### src/rtl/spi_pkg.sv
// Shared encodings and defaults for the SPI baud generator block.
package spi_pkg;

  typedef enum logic [1:0] {
    SPI_RUN  = 2'b00,
    SPI_WAIT = 2'b01,
    SPI_STOP = 2'b10
  } spi_mode_e;

  localparam int SPI_DIV_W          = 12;
  localparam int SPI_CNT_W          = 11;
  localparam int SPI_BITS_PER_FRAME = 8;
  localparam int SPI_EDGES_PER_FRAME = 2 * SPI_BITS_PER_FRAME;

endpackage

### src/rtl/spi_edge_counter.sv
// Counts emitted sclk edges in a frame, saturating at a full frame; used only
// when the SPI_BAUD_EDGE_CNT_EN build option is enabled.
module spi_edge_counter
  import spi_pkg::*;
(
  input  logic       clk_i,
  input  logic       rst_ni,
  input  logic       active_i,
  input  logic       edge_i,
  output logic [4:0] edge_cnt_o,
  output logic       xfer_done_o
);

  localparam logic [4:0] LAST_EDGE = 5'(SPI_EDGES_PER_FRAME);

  logic [4:0] cnt_q, cnt_d;
  logic       done_q, done_d;

  always_comb begin
    cnt_d  = cnt_q;
    done_d = 1'b0;
    if (!active_i) begin
      cnt_d = '0;
    end else if (edge_i && (cnt_q != LAST_EDGE)) begin
      cnt_d  = cnt_q + 5'd1;
      done_d = (cnt_q == LAST_EDGE - 5'd1);
    end
  end

  always_ff @(posedge clk_i) begin
    if (!rst_ni) begin
      cnt_q  <= '0;
      done_q <= 1'b0;
    end else begin
      cnt_q  <= cnt_d;
      done_q <= done_d;
    end
  end

  assign edge_cnt_o  = cnt_q;
  assign xfer_done_o = done_q;

endmodule

### src/rtl/spi_baud_generator.sv
// SPI serial clock generator with registered sample/shift strobes.
// Build option SPI_BAUD_EDGE_CNT_EN adds per-frame edge counting (edge_cnt, xfer_done).
module spi_baud_generator
  import spi_pkg::*;
#(
  parameter int DIV_W = SPI_DIV_W,
  parameter int CNT_W = SPI_CNT_W
) (
  input  logic             Pclk,
  input  logic             Presetn,
  input  logic [1:0]       spi_mode,
  input  logic             spiswai,
  input  logic [2:0]       sppr,
  input  logic [2:0]       spr,
  input  logic             cpol,
  input  logic             cpha,
  input  logic             ss,
`ifdef SPI_BAUD_EDGE_CNT_EN
  output logic [4:0]       edge_cnt,
  output logic             xfer_done,
`endif
  output logic             sclk,
  output logic [DIV_W-1:0] baud_rate_divisor,
  output logic             sample_strobe,
  output logic             shift_strobe
);

  logic [CNT_W-1:0] half, limit;
  logic             active, frame_hold, edge_fire;

  logic [CNT_W-1:0] cnt_q, cnt_d;
  logic             sclk_q, sclk_d;
  logic             cpol_q, cpol_d;
  logic             sample_q, sample_d;
  logic             shift_q, shift_d;

  assign half              = (CNT_W'(sppr) + CNT_W'(1)) << spr;
  assign limit             = half - CNT_W'(1);
  assign baud_rate_divisor = DIV_W'(half) << 1;

  // Mode 2'b11 falls through to inactive, same as STOP.
  assign active = !ss && ((spi_mode == SPI_RUN) ||
                          ((spi_mode == SPI_WAIT) && !spiswai));

  assign edge_fire = active && !frame_hold && (cnt_q >= limit);

`ifdef SPI_BAUD_EDGE_CNT_EN
  spi_edge_counter u_edge_counter (
    .clk_i       (Pclk),
    .rst_ni      (Presetn),
    .active_i    (active),
    .edge_i      (edge_fire),
    .edge_cnt_o  (edge_cnt),
    .xfer_done_o (xfer_done)
  );
  assign frame_hold = (edge_cnt == 5'(SPI_EDGES_PER_FRAME));
`else
  assign frame_hold = 1'b0;
`endif

  // cpol_q freezes the idle level for edge classification while a transfer runs.
  always_comb begin
    cnt_d    = cnt_q;
    sclk_d   = sclk_q;
    cpol_d   = cpol_q;
    sample_d = 1'b0;
    shift_d  = 1'b0;
    if (!active) begin
      cnt_d  = '0;
      sclk_d = cpol;
      cpol_d = cpol;
    end else if (frame_hold) begin
      cnt_d = '0;
    end else if (edge_fire) begin
      cnt_d  = '0;
      sclk_d = ~sclk_q;
      if ((sclk_q == cpol_q) != cpha) sample_d = 1'b1;
      else                            shift_d  = 1'b1;
    end else begin
      cnt_d = cnt_q + CNT_W'(1);
    end
  end

  always_ff @(posedge Pclk) begin
    if (!Presetn) begin
      cnt_q    <= '0;
      sclk_q   <= cpol;
      cpol_q   <= cpol;
      sample_q <= 1'b0;
      shift_q  <= 1'b0;
    end else begin
      cnt_q    <= cnt_d;
      sclk_q   <= sclk_d;
      cpol_q   <= cpol_d;
      sample_q <= sample_d;
      shift_q  <= shift_d;
    end
  end

  assign sclk          = sclk_q;
  assign sample_strobe = sample_q;
  assign shift_strobe  = shift_q;

endmodule

### config.mk
export PLATFORM = asap7
export DESIGN_NAME = spi_baud_generator
export DESIGN_NICKNAME = d
export VERILOG_FILES = /design/src/rtl/spi_pkg.sv /design/src/rtl/spi_edge_counter.sv /design/src/rtl/spi_baud_generator.sv
export SDC_FILE = /design/constraint.sdc
export NUM_CORES = 1
export LEC_CHECK = 0
export BUFFER_PORTS_ARGS = -buffer_cell BUFx2_ASAP7_75t_R
export CAP_MARGIN = 20
export CORE_MARGIN = 3
export CORE_UTILIZATION = 50
export CORNER = BC
export CTS_BUF_LIST = BUFx4_ASAP7_75t_R
export CTS_CLUSTER_DIAMETER = 5
export DETAILED_ROUTE_END_ITERATION = 16
export PLACE_DENSITY = 0.87
export SYNTH_ARGS = -nofsm -noshare
export SYNTH_HDL_FRONTEND = slang
export SYNTH_SLANG_ARGS = --single-unit
### constraint.sdc
# times in ps, capacitances in fF
create_clock -name Pclk -period 210 [get_ports Pclk]
set_input_delay 21 -clock Pclk [delete_from_list [all_inputs] [get_ports Pclk]]
set_output_delay 21 -clock Pclk [all_outputs]
set_load 2 [all_outputs]
# Word level (Yosys, flattened, before mapping)
# Index checks and enable logic that the tools add are counted.
[totals]
ram_bits = 0
memories = 0
rom_bits = 0
output_inout_bits = 15
input_bits = 14
reg_bits = 15
latch_bits = 0
[classes]
eq_ne = 5
bitwise = 2
n_mul = 0
mux = 7
div_mod_pow = 0
n_reduce_logical = 10
magnitude_cmp = 1
add_sub_neg = 3
n_shift = 1
[ops]
columns = ["operator", "count"]
rows = [
  ["11-bit by 1-bit adder with 11-bit output, second input constant", 1],
  ["11-bit greater-or-equal comparator", 1],
  ["4-bit by 3-bit << shifter with 11-bit output", 1],
  ["11-bit by 1-bit subtractor with 11-bit output, second input constant", 1],
  ["1-bit 2-to-1 mux", 7],
  ["3-bit by 1-bit adder with 4-bit output, second input constant", 1],
  ["1-bit logical AND", 3],
  ["3-bit by 2-bit inequality test with 1-bit output, second input constant", 1],
  ["3-bit AND reduction", 1],
  ["2-bit by 1-bit equality test with 1-bit output, second input constant", 1],
  ["1-bit zero test", 2],
  ["2-bit zero test", 1],
  ["2-bit inequality test, second input constant", 1],
  ["1-bit inverter", 2],
  ["2-bit AND reduction", 1],
  ["2-bit OR reduction", 1],
  ["1-bit equality test", 1],
  ["1-bit logical OR", 1],
  ["1-bit inequality test", 1],
]

# Logic depth before layout (Yosys ltp)
# Gate-level depths: netlist of run 1.
[depth]
ltp_word = 8
mapped_depth = 9

# Worst setup path before layout of run 1
# No wires, ideal clock.
[synth_timing]
kind = "reg2reg"
startpoint = "reg cnt_q[0]"
endpoint = "reg cnt_q[9]"
stages_incl_launch_ff = 8
t_arrival_ps = 215.8
path_slack_ps = -21.2
synth_period_minus_slack_ps = 231.2
n_path_buf = 0
setup_ps = 15.3
path_cell_list = "DFFHQNx1 -> OR3x1 -> OR2x2 -> OR3x1 -> OR2x2 -> OR3x1 -> XOR2x2 -> AND3x1"
[synth_via]
elab_chain_cells = 3
elab_cells_between_ends = 4
classes_between = "1 x add/sub; 1 x order compare; 2 x reduce/logical"
[synth_lines]
columns = ["element", "line_no", "rtl"]
rows = [
  ["from (decl)", "spi_baud_generator.sv:31", "logic [CNT_W-1:0] cnt_q, cnt_d;"],
  ["from (signal assigned)", "spi_baud_generator.sv:92", "cnt_q <= cnt_d;"],
  ["11-bit greater-or-equal comparator", "spi_baud_generator.sv:45", "assign edge_fire = active && !frame_hold && (cnt_q >= limit);"],
  ["1-bit logical AND", "spi_baud_generator.sv:45", ""],
  ["2-bit OR reduction (no line)", "-", ""],
]
# Several ways; a longest one is shown, not always the timed one.
# A chain may end at the register's enable or synchronous reset.

# Worst setup path in the final report of run 1
[layout_timing]
startpoint = "reg cnt_q[0]"
endpoint = "reg cnt_q[3]"
# The elaborated chain is that of the path after synthesis.

==> run metrics, run 1 <==
drt total wl between 400 and 500 um; PD cells roughly 11000 mW/mm^2; dpl ws -23.2 ps; HP Class primary input to register; GRT M4 Usage 0.0120; gpl congestion about 0.50; ratio of cells with drive above 1 in the final layout 0.563; port buffer count 27; power share of the clock group 0.235; f_max around 5000 MHz; Clock Sinks 15; WP data required 240 ps; post-DR vias/cell between 6 and 7; CTS clk-pin slew, worst paths ~14 ps; fraction of the mapped netlist area in adder cells 0.0127; Avg Cell Area, Syn 0.121 um^2; Die Wd approximately 12 um; hpwl dp 395 um; Final Net Count roughly 250; # IOs 29; kind of critical path register to register; post-synthesis xor/xnor area fraction 0.0784; FF+latch count, synth 15; status finished clean; Starting DRT DRC Count 76; Worst setup EP type register; worst setup margin between 4 and 5 ps; GR peak layer M2; Synth Instances between 150 and 200; number of global-route vias before repair 1701; initial core utilization 0.545; fill count around 220; P_sw a little over 90 uW; crit path max fanout 7; Net Sw Frac 0.305; Netlist cell types 38; Skew-Pair Late Insertion Delay 37 ps; M3 usage in global routing 0.0741; routed via count 1762; Hold-fix buffers, CTS 0; # setup viols final 0; GR Overflow Total 0; placed cells approximately 270; Arrival @ worst endpoint about 240 ps; Remaining DRCs 0; Worst VDD drop ~5 mV; CTS Buffer Depth 2; Die Ht approximately 12 um; Lkg Pwr roughly 0.018 uW; Slew headroom 0.858; first-pass GRT wire length between 700 and 800 um; GRT Overall Usage 0.0371; Worst Skew ~1.7 ps; Tmin final 206 ps; first drt pass iteration count 4; synthesized area approximately 21 um^2; M2 usage 0.0758; cts bufs inserted 3; Final ANT Viol Nets 0; Post-Layout Cell Count 275; CTS tree built; largest net degree at the start of global routing 12; routed wire length per instance about 1.7 um; root buffer selected by CTS BUFx4; main combinational cell family by area after synthesis simple AND/OR/NAND/NOR gates; startpoint types register; Max Cap Viol 0; core area between 30 and 40 um^2; Final period util 0.980; yosys warns 1; die area between 150 and 200 um^2; n_diodes 0; internal power ~210 uW; Flop pwr share 0.378; RSZ-0062 raised after global routing false; worst slew pin tran about 46 ps; Comb pwr share 0.387; # rows 22; sequential area share after synthesis 0.212; Compound-Gate Fraction of Synth Area 0.304; Final Max Tran Viols 0; simple-gate area share of the yosys netlist 0.317; H-tree depth 1; final hold violation count 0; Area Overhead vs Synth 29.5%
==> cell usage in the layout (no fill, tap or decap), types with 2 or more instances in the layout <==
| cell | netlist | layout |
|---|---|---|
| AND2x2 | 11 | 11 |
| MAJx2 | 2 | 2 |
| AND4x1 | 4 | 4 |
| XNOR2x2 | 5 | 5 |
| NAND2x1 | 10 | 9 |
| AND3x1 | 8 | 8 |
| OA22x2 | 2 | 2 |
| OR3x1 | 10 | 10 |
| BUFx4 | 0 | 3 |
| AO32x1 | 6 | 6 |
| AOI21x1 | 2 | 2 |
| AO21x1 | 16 | 16 |
| OR2x2 | 6 | 6 |
| BUFx3 | 3 | 37 |
| BUFx2 | 3 | 27 |
| TIELOx1 | 1 | 2 |
| AND3x2 | 7 | 7 |
| OA21x2 | 10 | 10 |
| DFFHQNx1 | 15 | 14 |
| XOR2x2 | 4 | 4 |
| INVx1 | 11 | 11 |
| OA211x2 | 4 | 4 |
| OAI21x1 | 3 | 3 |
| AO211x2 | 2 | 2 |
| AND2x4 | 2 | 2 |
| AO22x1 | 3 | 3 |
| NOR2x1 | 7 | 7 |
==> flip-flops by register name, summed over array words and instances (netlist names) <==
| name | count |
|---|---|
| shift_strobe | 1 |
| sample_strobe | 1 |
| cpol_q | 1 |
| sclk | 1 |
| cnt_q | 11 |
==> power by group through the flow <==
stage	Combinational [uW]	Sequential [uW]	Clock, uW
after CTS	118	115	72.0
after global routing	123	115	74.7
after floorplan	85.4	119	0
after detailed placement	117	119	0
final	118	115	71.7
after global placement	116	119	0
==> metrics by stage <==
stage               hold slack, ps  area [um^2]  TNS [ps]  utilization  total power (uW)
floorplan                     24.6         20.7     -16.3            -               204
global placement              41.2         25.9      -174        0.685               235
detailed placement            41.1         25.9      -202        0.685               236
CTS                          0.122         26.4         0        0.697               305
global route                 0.799         26.7         0        0.706               313
finish                       0.454         26.7         0        0.706               305
==> logic make-up after synthesis <==
group | count (synthesis)
other | 1
flip-flops | 15
XOR/XNOR | 10
adder cells (fa/ha/maj) | 2
AO/OA/AOI/OAI | 53
AND/OR/NAND/NOR | 69
buffers and inverters | 20
==> cell usage after synthesis <==
| cell | number | share of area |
|---|---|---|
| OAI21x1 | 3 | 0.017 |
| AND2x2 | 11 | 0.047 |
| TIELOx1 | 1 | 0.0021 |
| BUFx6f | 2 | 0.014 |
| BUFx2 | 3 | 0.011 |
| AO31x2 | 1 | 0.011 |
| AO22x1 | 3 | 0.019 |
| AOI22x1 | 1 | 0.0071 |
| OR2x6 | 1 | 0.0085 |
| NOR3x1 | 1 | 0.0078 |
| BUFx12f | 1 | 0.013 |
| BUFx3 | 3 | 0.013 |
| OA21x2 | 10 | 0.049 |
| NAND2x1 | 10 | 0.042 |
| NOR2x1 | 7 | 0.030 |
| AOI21x1 | 2 | 0.011 |
| XNOR2x1 | 1 | 0.0085 |
| OR4x1 | 1 | 0.0049 |
| XNOR2x2 | 5 | 0.039 |
| NOR2x2 | 1 | 0.0071 |
| DFFHQNx1 | 15 | 0.21 |
| XOR2x2 | 4 | 0.031 |
| AO211x2 | 2 | 0.023 |
| OA211x2 | 4 | 0.023 |
| OA22x2 | 2 | 0.014 |
| MAJx2 | 2 | 0.013 |
| OR3x1 | 10 | 0.042 |
| AND4x1 | 4 | 0.020 |
| AOI221x1 | 1 | 0.0099 |
| INVx1 | 11 | 0.023 |
| AND3x1 | 8 | 0.034 |
| AO32x1 | 6 | 0.034 |
| OR2x2 | 6 | 0.025 |
| OA31x2 | 1 | 0.011 |
| AO21x1 | 16 | 0.068 |
| AND3x2 | 7 | 0.035 |
| AND2x4 | 2 | 0.014 |
| AO221x1 | 1 | 0.0071 |
==> area by class of cell <==
class	count	area (um^2)	share of cell area
multi-input cells	134	14.8	0.552
repair buffers	65	5.35	0.200
flip-flops and latches	15	4.39	0.164
well taps	44	1.28	0.0480
inverters	11	0.481	0.0180
clock buffers	3	0.306	0.0115
tie cells	2	0.0875	0.00328
clock inverters	1	0.0583	0.00218
==> layer usage <==
| layer | up-vias | part of all wire | routed length (um) |
|---|---|---|---|
| M1 | 728 | - | - |
| M2 | 887 | 0.34 | 158 |
| M3 | 122 | 0.48 | 226 |
| M4 | 25 | 0.10 | 49 |
| M5 | 0 | 0.077 | 36 |
| M6 | 0 | 0 | 0 |
| M7 | - | 0 | 0 |
==> critical path: stages, from the launching register on <==
cell      delay [ps]
DFFHQNx2          42
BUFx3             18
OR3x1             12
OA22x2            18
AO31x2            16
AND4x1            24
OA31x2            27
AND2x4            20
AND3x2            21
==> worst paths after layout <==
| check | slack (ps) | endpoint | cells after the start | startpoint |
|---|---|---|---|---|
| setup / recovery | 4 | cnt_q[3] | 8 | cnt_q[0] |
| hold / removal | 0.5 | cpol_q | 2 | cpol |
| setup reg to reg | 4 | cnt_q[3] | 8 | cnt_q[0] |
| hold reg to reg | 44 | sclk | 1 | sclk |
==> timing repair <==
action / 4_1_cts / 5_1_grt
setup buffers: 1 / 3
pin swaps: 0 / 2
setup endpoints to repair: 2 / 8
resized for setup: 0 / 1
Power figures use the tool's default switching activity.
==> run 2: changes to the inputs <==
PLACE_DENSITY = 0.81   (was 0.87)
==> run metrics, run 2 (synthesis results as in run 1) <==
status finished clean; worst slew pin tran about 46 ps; Skew-Pair Late Insertion Delay roughly 37 ps; initial core utilization 0.545; CTS tree built; placed cells 268; f_max 4800 MHz; # setup viols final 0; GR Overflow Total 0; Arrival @ worst endpoint around 240 ps; Tmin final around 210 ps; worst reg2reg startpoint cnt_q[0]; crit-path cells OR3x1, OR2x2, OR3x1, OR2x2, OR3x1, XOR2x2, AND3x1; Final ANT Viol Nets 0; kind of critical path register to register; Final Net Count roughly 250; Worst Skew between 1.5 and 2 ps; GR peak layer M3; routed wire length per instance 1.80 um; Max Cap Viol 0; H-tree depth 1; Post-Layout Inst Area between 20 and 30 um^2; drt total wl slightly below 500 um; max reg flops 11; crit path from cnt_q[0]; cts bufs inserted 3; Area Overhead vs Synth 30.1%; Worst path max stage delay between 40 and 50 ps; Remaining DRCs 0; Worst VDD drop ~4.6 mV; root buffer selected by CTS BUFx4; Slew headroom 0.857; PD cells about 11000 mW/mm^2; first drt pass iteration count 4; worst hold start cpol; Final period util 0.992; Worst setup EP type register; ratio of cells with drive above 1 in the final layout 0.567; n_diodes 0; largest register by flop count cnt_q; post-DR vias/cell approximately 6.7; Clock Sinks 15; HP Class primary input to register; CP dominant cell by count OR3x1; Starting DRT DRC Count a little under 60; GRT M4 Usage 0.0149; Lkg Pwr roughly 0.019 uW; core area between 30 and 40 um^2; # rows 22; port buffer count 27; largest net degree at the start of global routing 12; first-pass GRT wire length 784 um; gpl congestion slightly above 0.5; # IOs 29; Area after DPL roughly 26 um^2; commonest non-fill, non-tap cell in the layout BUFx3; WP data required ~240 ps; Final Max Tran Viols 0; CTS Buffer Depth 2; GRT Overall Usage 0.0387; die area 154 um^2; number of global-route vias before repair roughly 1800; CTS clk-pin slew, worst paths 14 ps; final hold violation count 0; crit path max fanout 3; hpwl dp roughly 420 um; Die Wd ~12 um; commonest cells after routing, fill and taps aside 35 x BUFx3, 27 x BUFx2, 16 x AO21x1; M3 usage in global routing 0.0909; M2 usage 0.0639; routed via count 1839; RSZ-0062 raised after global routing true; Slowest-stage cell, CP DFFHQNx2; startpoint types register; Die Ht 12.4 um; Post-Layout Cell Count around 280
-- run 2: changes by cell type in the layout (fill, tap and decap cells not counted) --
cell      before  now
DFFHQNx1      14   13
BUFx3         37   35
BUFx6f         1    3
DFFHQNx2       1    2
-- run 2: power by group --
group | total, uW | internal [uW] | leakage, uW | switching, uW
clock | 72.0 | 35.8 | 0.000261 | 36.2
combinational | 120 | 65.4 | 0.0158 | 54.7
sequential | 115 | 112 | 0.00252 | 3.74
total | 307 | 213 | 0.0186 | 94.7
-- run 2: path summary, 6_finish.rpt --
check | endpoint | slack (ps) | cells past startpoint
max reg2reg | cnt_q[9] | 2 | 7
max | cnt_q[9] | 2 | 7
min reg2reg | sclk | 46 | 1
min | cpol_q | 1 | 2
-- run 2: worst max-delay path, delay by kind of cell, from the launching register on --
kind          cells  cell delay [ps]
flops             1               45
xor+xnor          1               26
simple gates      6              129
-- run 2: layout make-up --
cell class	instances	area, um^2
inverter	11	0.481
fill	194	11.0
tie	2	0.0875
clock inverter	1	0.0583
clock buffer	3	0.306
multi-input combinational	134	14.8
tap	44	1.28
timing repair buffer	65	5.47
sequential	15	4.40
-- run 2: per-layer routing --
metal / vias to the layer above / wire (um)
M7: - / 0
M6: 0 / 0
M5: 0 / 31
M4: 24 / 50
M3: 120 / 273
M2: 967 / 140
M1: 728 / -
-- run 2: repair_timing --
action | in CTS | in global routing
hold buffers | 0 | 0
endpoints found under the setup margin | 3 | 2
gates resized for setup | 1 | 3
cloned | 0 | 0
setup buffers | 2 | 1
pin swaps | 1 | 3
-- run 2: per-stage QoR --
step            util  total power, uW  setup WS [ps]  hold slack (ps)  TNS (ps)
2_1_floorplan      -              204          -16.3             24.6     -16.3
3_3_place_gp   0.689              236          -17.7             40.8      -166
3_5_place_dp   0.689              238          -20.6             41.3      -215
4_1_cts        0.704              308          0.452            0.647         0
5_1_grt        0.709              315          -5.40             1.19     -7.25
6_report       0.709              307           1.60             1.13         0
==> run 3: changes to the inputs <==
CORE_MARGIN = default   (was 3)
==> run metrics, run 3 (synthesis results as in run 1) <==
HP Class primary input to register; Die Wd about 8.4 um; worst slew pin tran around 46 ps; Tmin final between 200 and 250 ps; Skew-Pair Late Insertion Delay around 37 ps; Max Cap Viol 0; routed via count 1782; CTS Buffer Depth 2; first-pass GRT wire length ~730 um; CTS clk-pin slew, worst paths 14 ps; largest net degree at the start of global routing 16; power share of the clock group 0.250; Remaining DRCs 0; Slowest-stage cell, CP DFFHQNx1; gpl congestion about 0.49; Worst path max stage delay just over 40 ps; Final period util 1.00; fill count ~220; hpwl dp around 370 um; worst reg2reg startpoint cnt_q[5]; initial core utilization 0.521; Cells on Worst Hold Path 2; die area 70.9 um^2; Area Overhead vs Synth 31.8%; final hold violation count 0; H-tree depth 1; Hold-fix buffers, CTS 0; RSZ-0062 raised after global routing true; startpoint types register; drt total wl between 400 and 500 um; Critical R2R Capture sclk; M2 WL ~160 um; Hold EP cpol_q; Lkg Pwr roughly 0.019 uW; internal power about 220 uW; PD cells 11600 mW/mm^2; kind of critical path register to register; Comb pwr share 0.385; first drt pass iteration count 3; Final Net Count ~250; number of global-route vias before repair 1700; cts bufs inserted 3; CTS tree built; GRT Overall Usage 0.0806; Worst VDD drop 3.19 mV; ratio of cells with drive above 1 in the final layout 0.565; Worst setup EP type register; commonest non-fill, non-tap cell in the layout BUFx3; # IOs 29; largest register by flop count cnt_q; Net Sw Frac 0.292; commonest cells after routing, fill and taps aside 33 x BUFx3, 27 x BUFx2, 16 x AO21x1; setup TNS -0.413 ps; # rows 23; worst hold start cpol; Worst Path Buf+Inv 1; Final ANT Viol Nets 0; f_max roughly 4800 MHz; crit path max fanout 7; port buffer count 27; Clock Sinks 15; Slew headroom 0.855; r2r worst-path depth 8; Starting DRT DRC Count 16; root buffer selected by CTS BUFx4; max reg flops 11; DR WL M4 roughly 40 um; WP data required approximately 230 ps; n_diodes 0; reg-to-reg slack, setup -0.4 ps; P_sw about 92 uW; post-DR vias/cell ~6.4; Final Max Tran Viols 0; PnR Total Power 315 uW; core area ~40 um^2; violated checks negative setup slack; Die Ht ~8.4 um; Arrival @ worst endpoint roughly 240 ps; Top delay family on crit path compound AO/OA/AOI/OAI gates; GR Overflow Total 0; crit-path cells OA211x2, AO21x1, OR4x1, OA21x2, OA31x2, BUFx6f, AO21x1, AOI22x1; CP dominant cell by count AO21x1; WL M3 237 um; status finished with violations; # setup viols final 1; Flop pwr share 0.366; worst setup margin -0.413 ps; Worst Skew between 1 and 1.5 ps; routed wire length per instance roughly 1.6 um
run 3: through the flow:
stage	area (um^2)	hold WS [ps]	std cells	setup slack, ps	utilization
after floorplan	20.7	24.6	171	-16.3	-
after global placement	26.5	41.0	271	-24.1	0.669
after detailed placement	26.5	41.0	271	-26.4	0.669
after CTS	27.0	1.04	276	0.627	0.681
after global routing	27.2	0.485	278	-6.08	0.687
final	27.2	0.952	278	-0.413	0.687
run 3: worst max-delay path by stage:
stage | start | endpoint | slack, ps | depth (start not counted)
floorplan | cnt_q[0] | cnt_q[9] | -16 | 7
global placement | spr[0] | sclk | -24 | 10
detailed placement | spr[0] | sclk | -26 | 10
CTS | cnt_q[5] | sclk | 0.6 | 8
global route | cnt_q[5] | sclk | -6 | 8
finish | cnt_q[5] | sclk | -0.4 | 8
run 3: metal layers:
metal | vias to the layer above | share of wire | global-route usage
M7 | - | 0 | 0
M6 | 0 | 0 | 0
M5 | 0 | 0.025 | 0.00945
M4 | 22 | 0.090 | 0.0276
M3 | 91 | 0.53 | 0.179
M2 | 940 | 0.35 | 0.171
M1 | 729 | - | -
run 3: area by class of cell:
cell class                 instances  area (um^2)  share of cell area
multi-input combinational        134         14.8               0.543
timing repair buffer              66         5.73               0.211
sequential                        15         4.39               0.161
tap                               46         1.34              0.0493
inverter                          11        0.481              0.0177
clock buffer                       4        0.408              0.0150
tie                                2       0.0875             0.00322
run 3: worst reg2reg max path: stages, from the launching register on:
cell and delay, ps:
DFFHQNx1 42, OA211x2 30, AO21x1 17, OR4x1 26, OA21x2 18, OA31x2 19
BUFx6f 16, AO21x1 19, AOI22x1 11
run 3: timing repair:
action	in CTS	in global routing
pin swaps	1	2
setup buffers	1	2
endpoints found under the setup margin	1	3
gates cloned	0	0
resized for setup	0	1
run 3: power by group through the flow:
stage               Sequential, uW  Clock, uW  Combinational, uW
floorplan                      119          0               85.4
global placement               119          0                118
detailed placement             119          0                120
CTS                            115       78.9                121
global route                   116       82.4                125
finish                         115       78.9                121
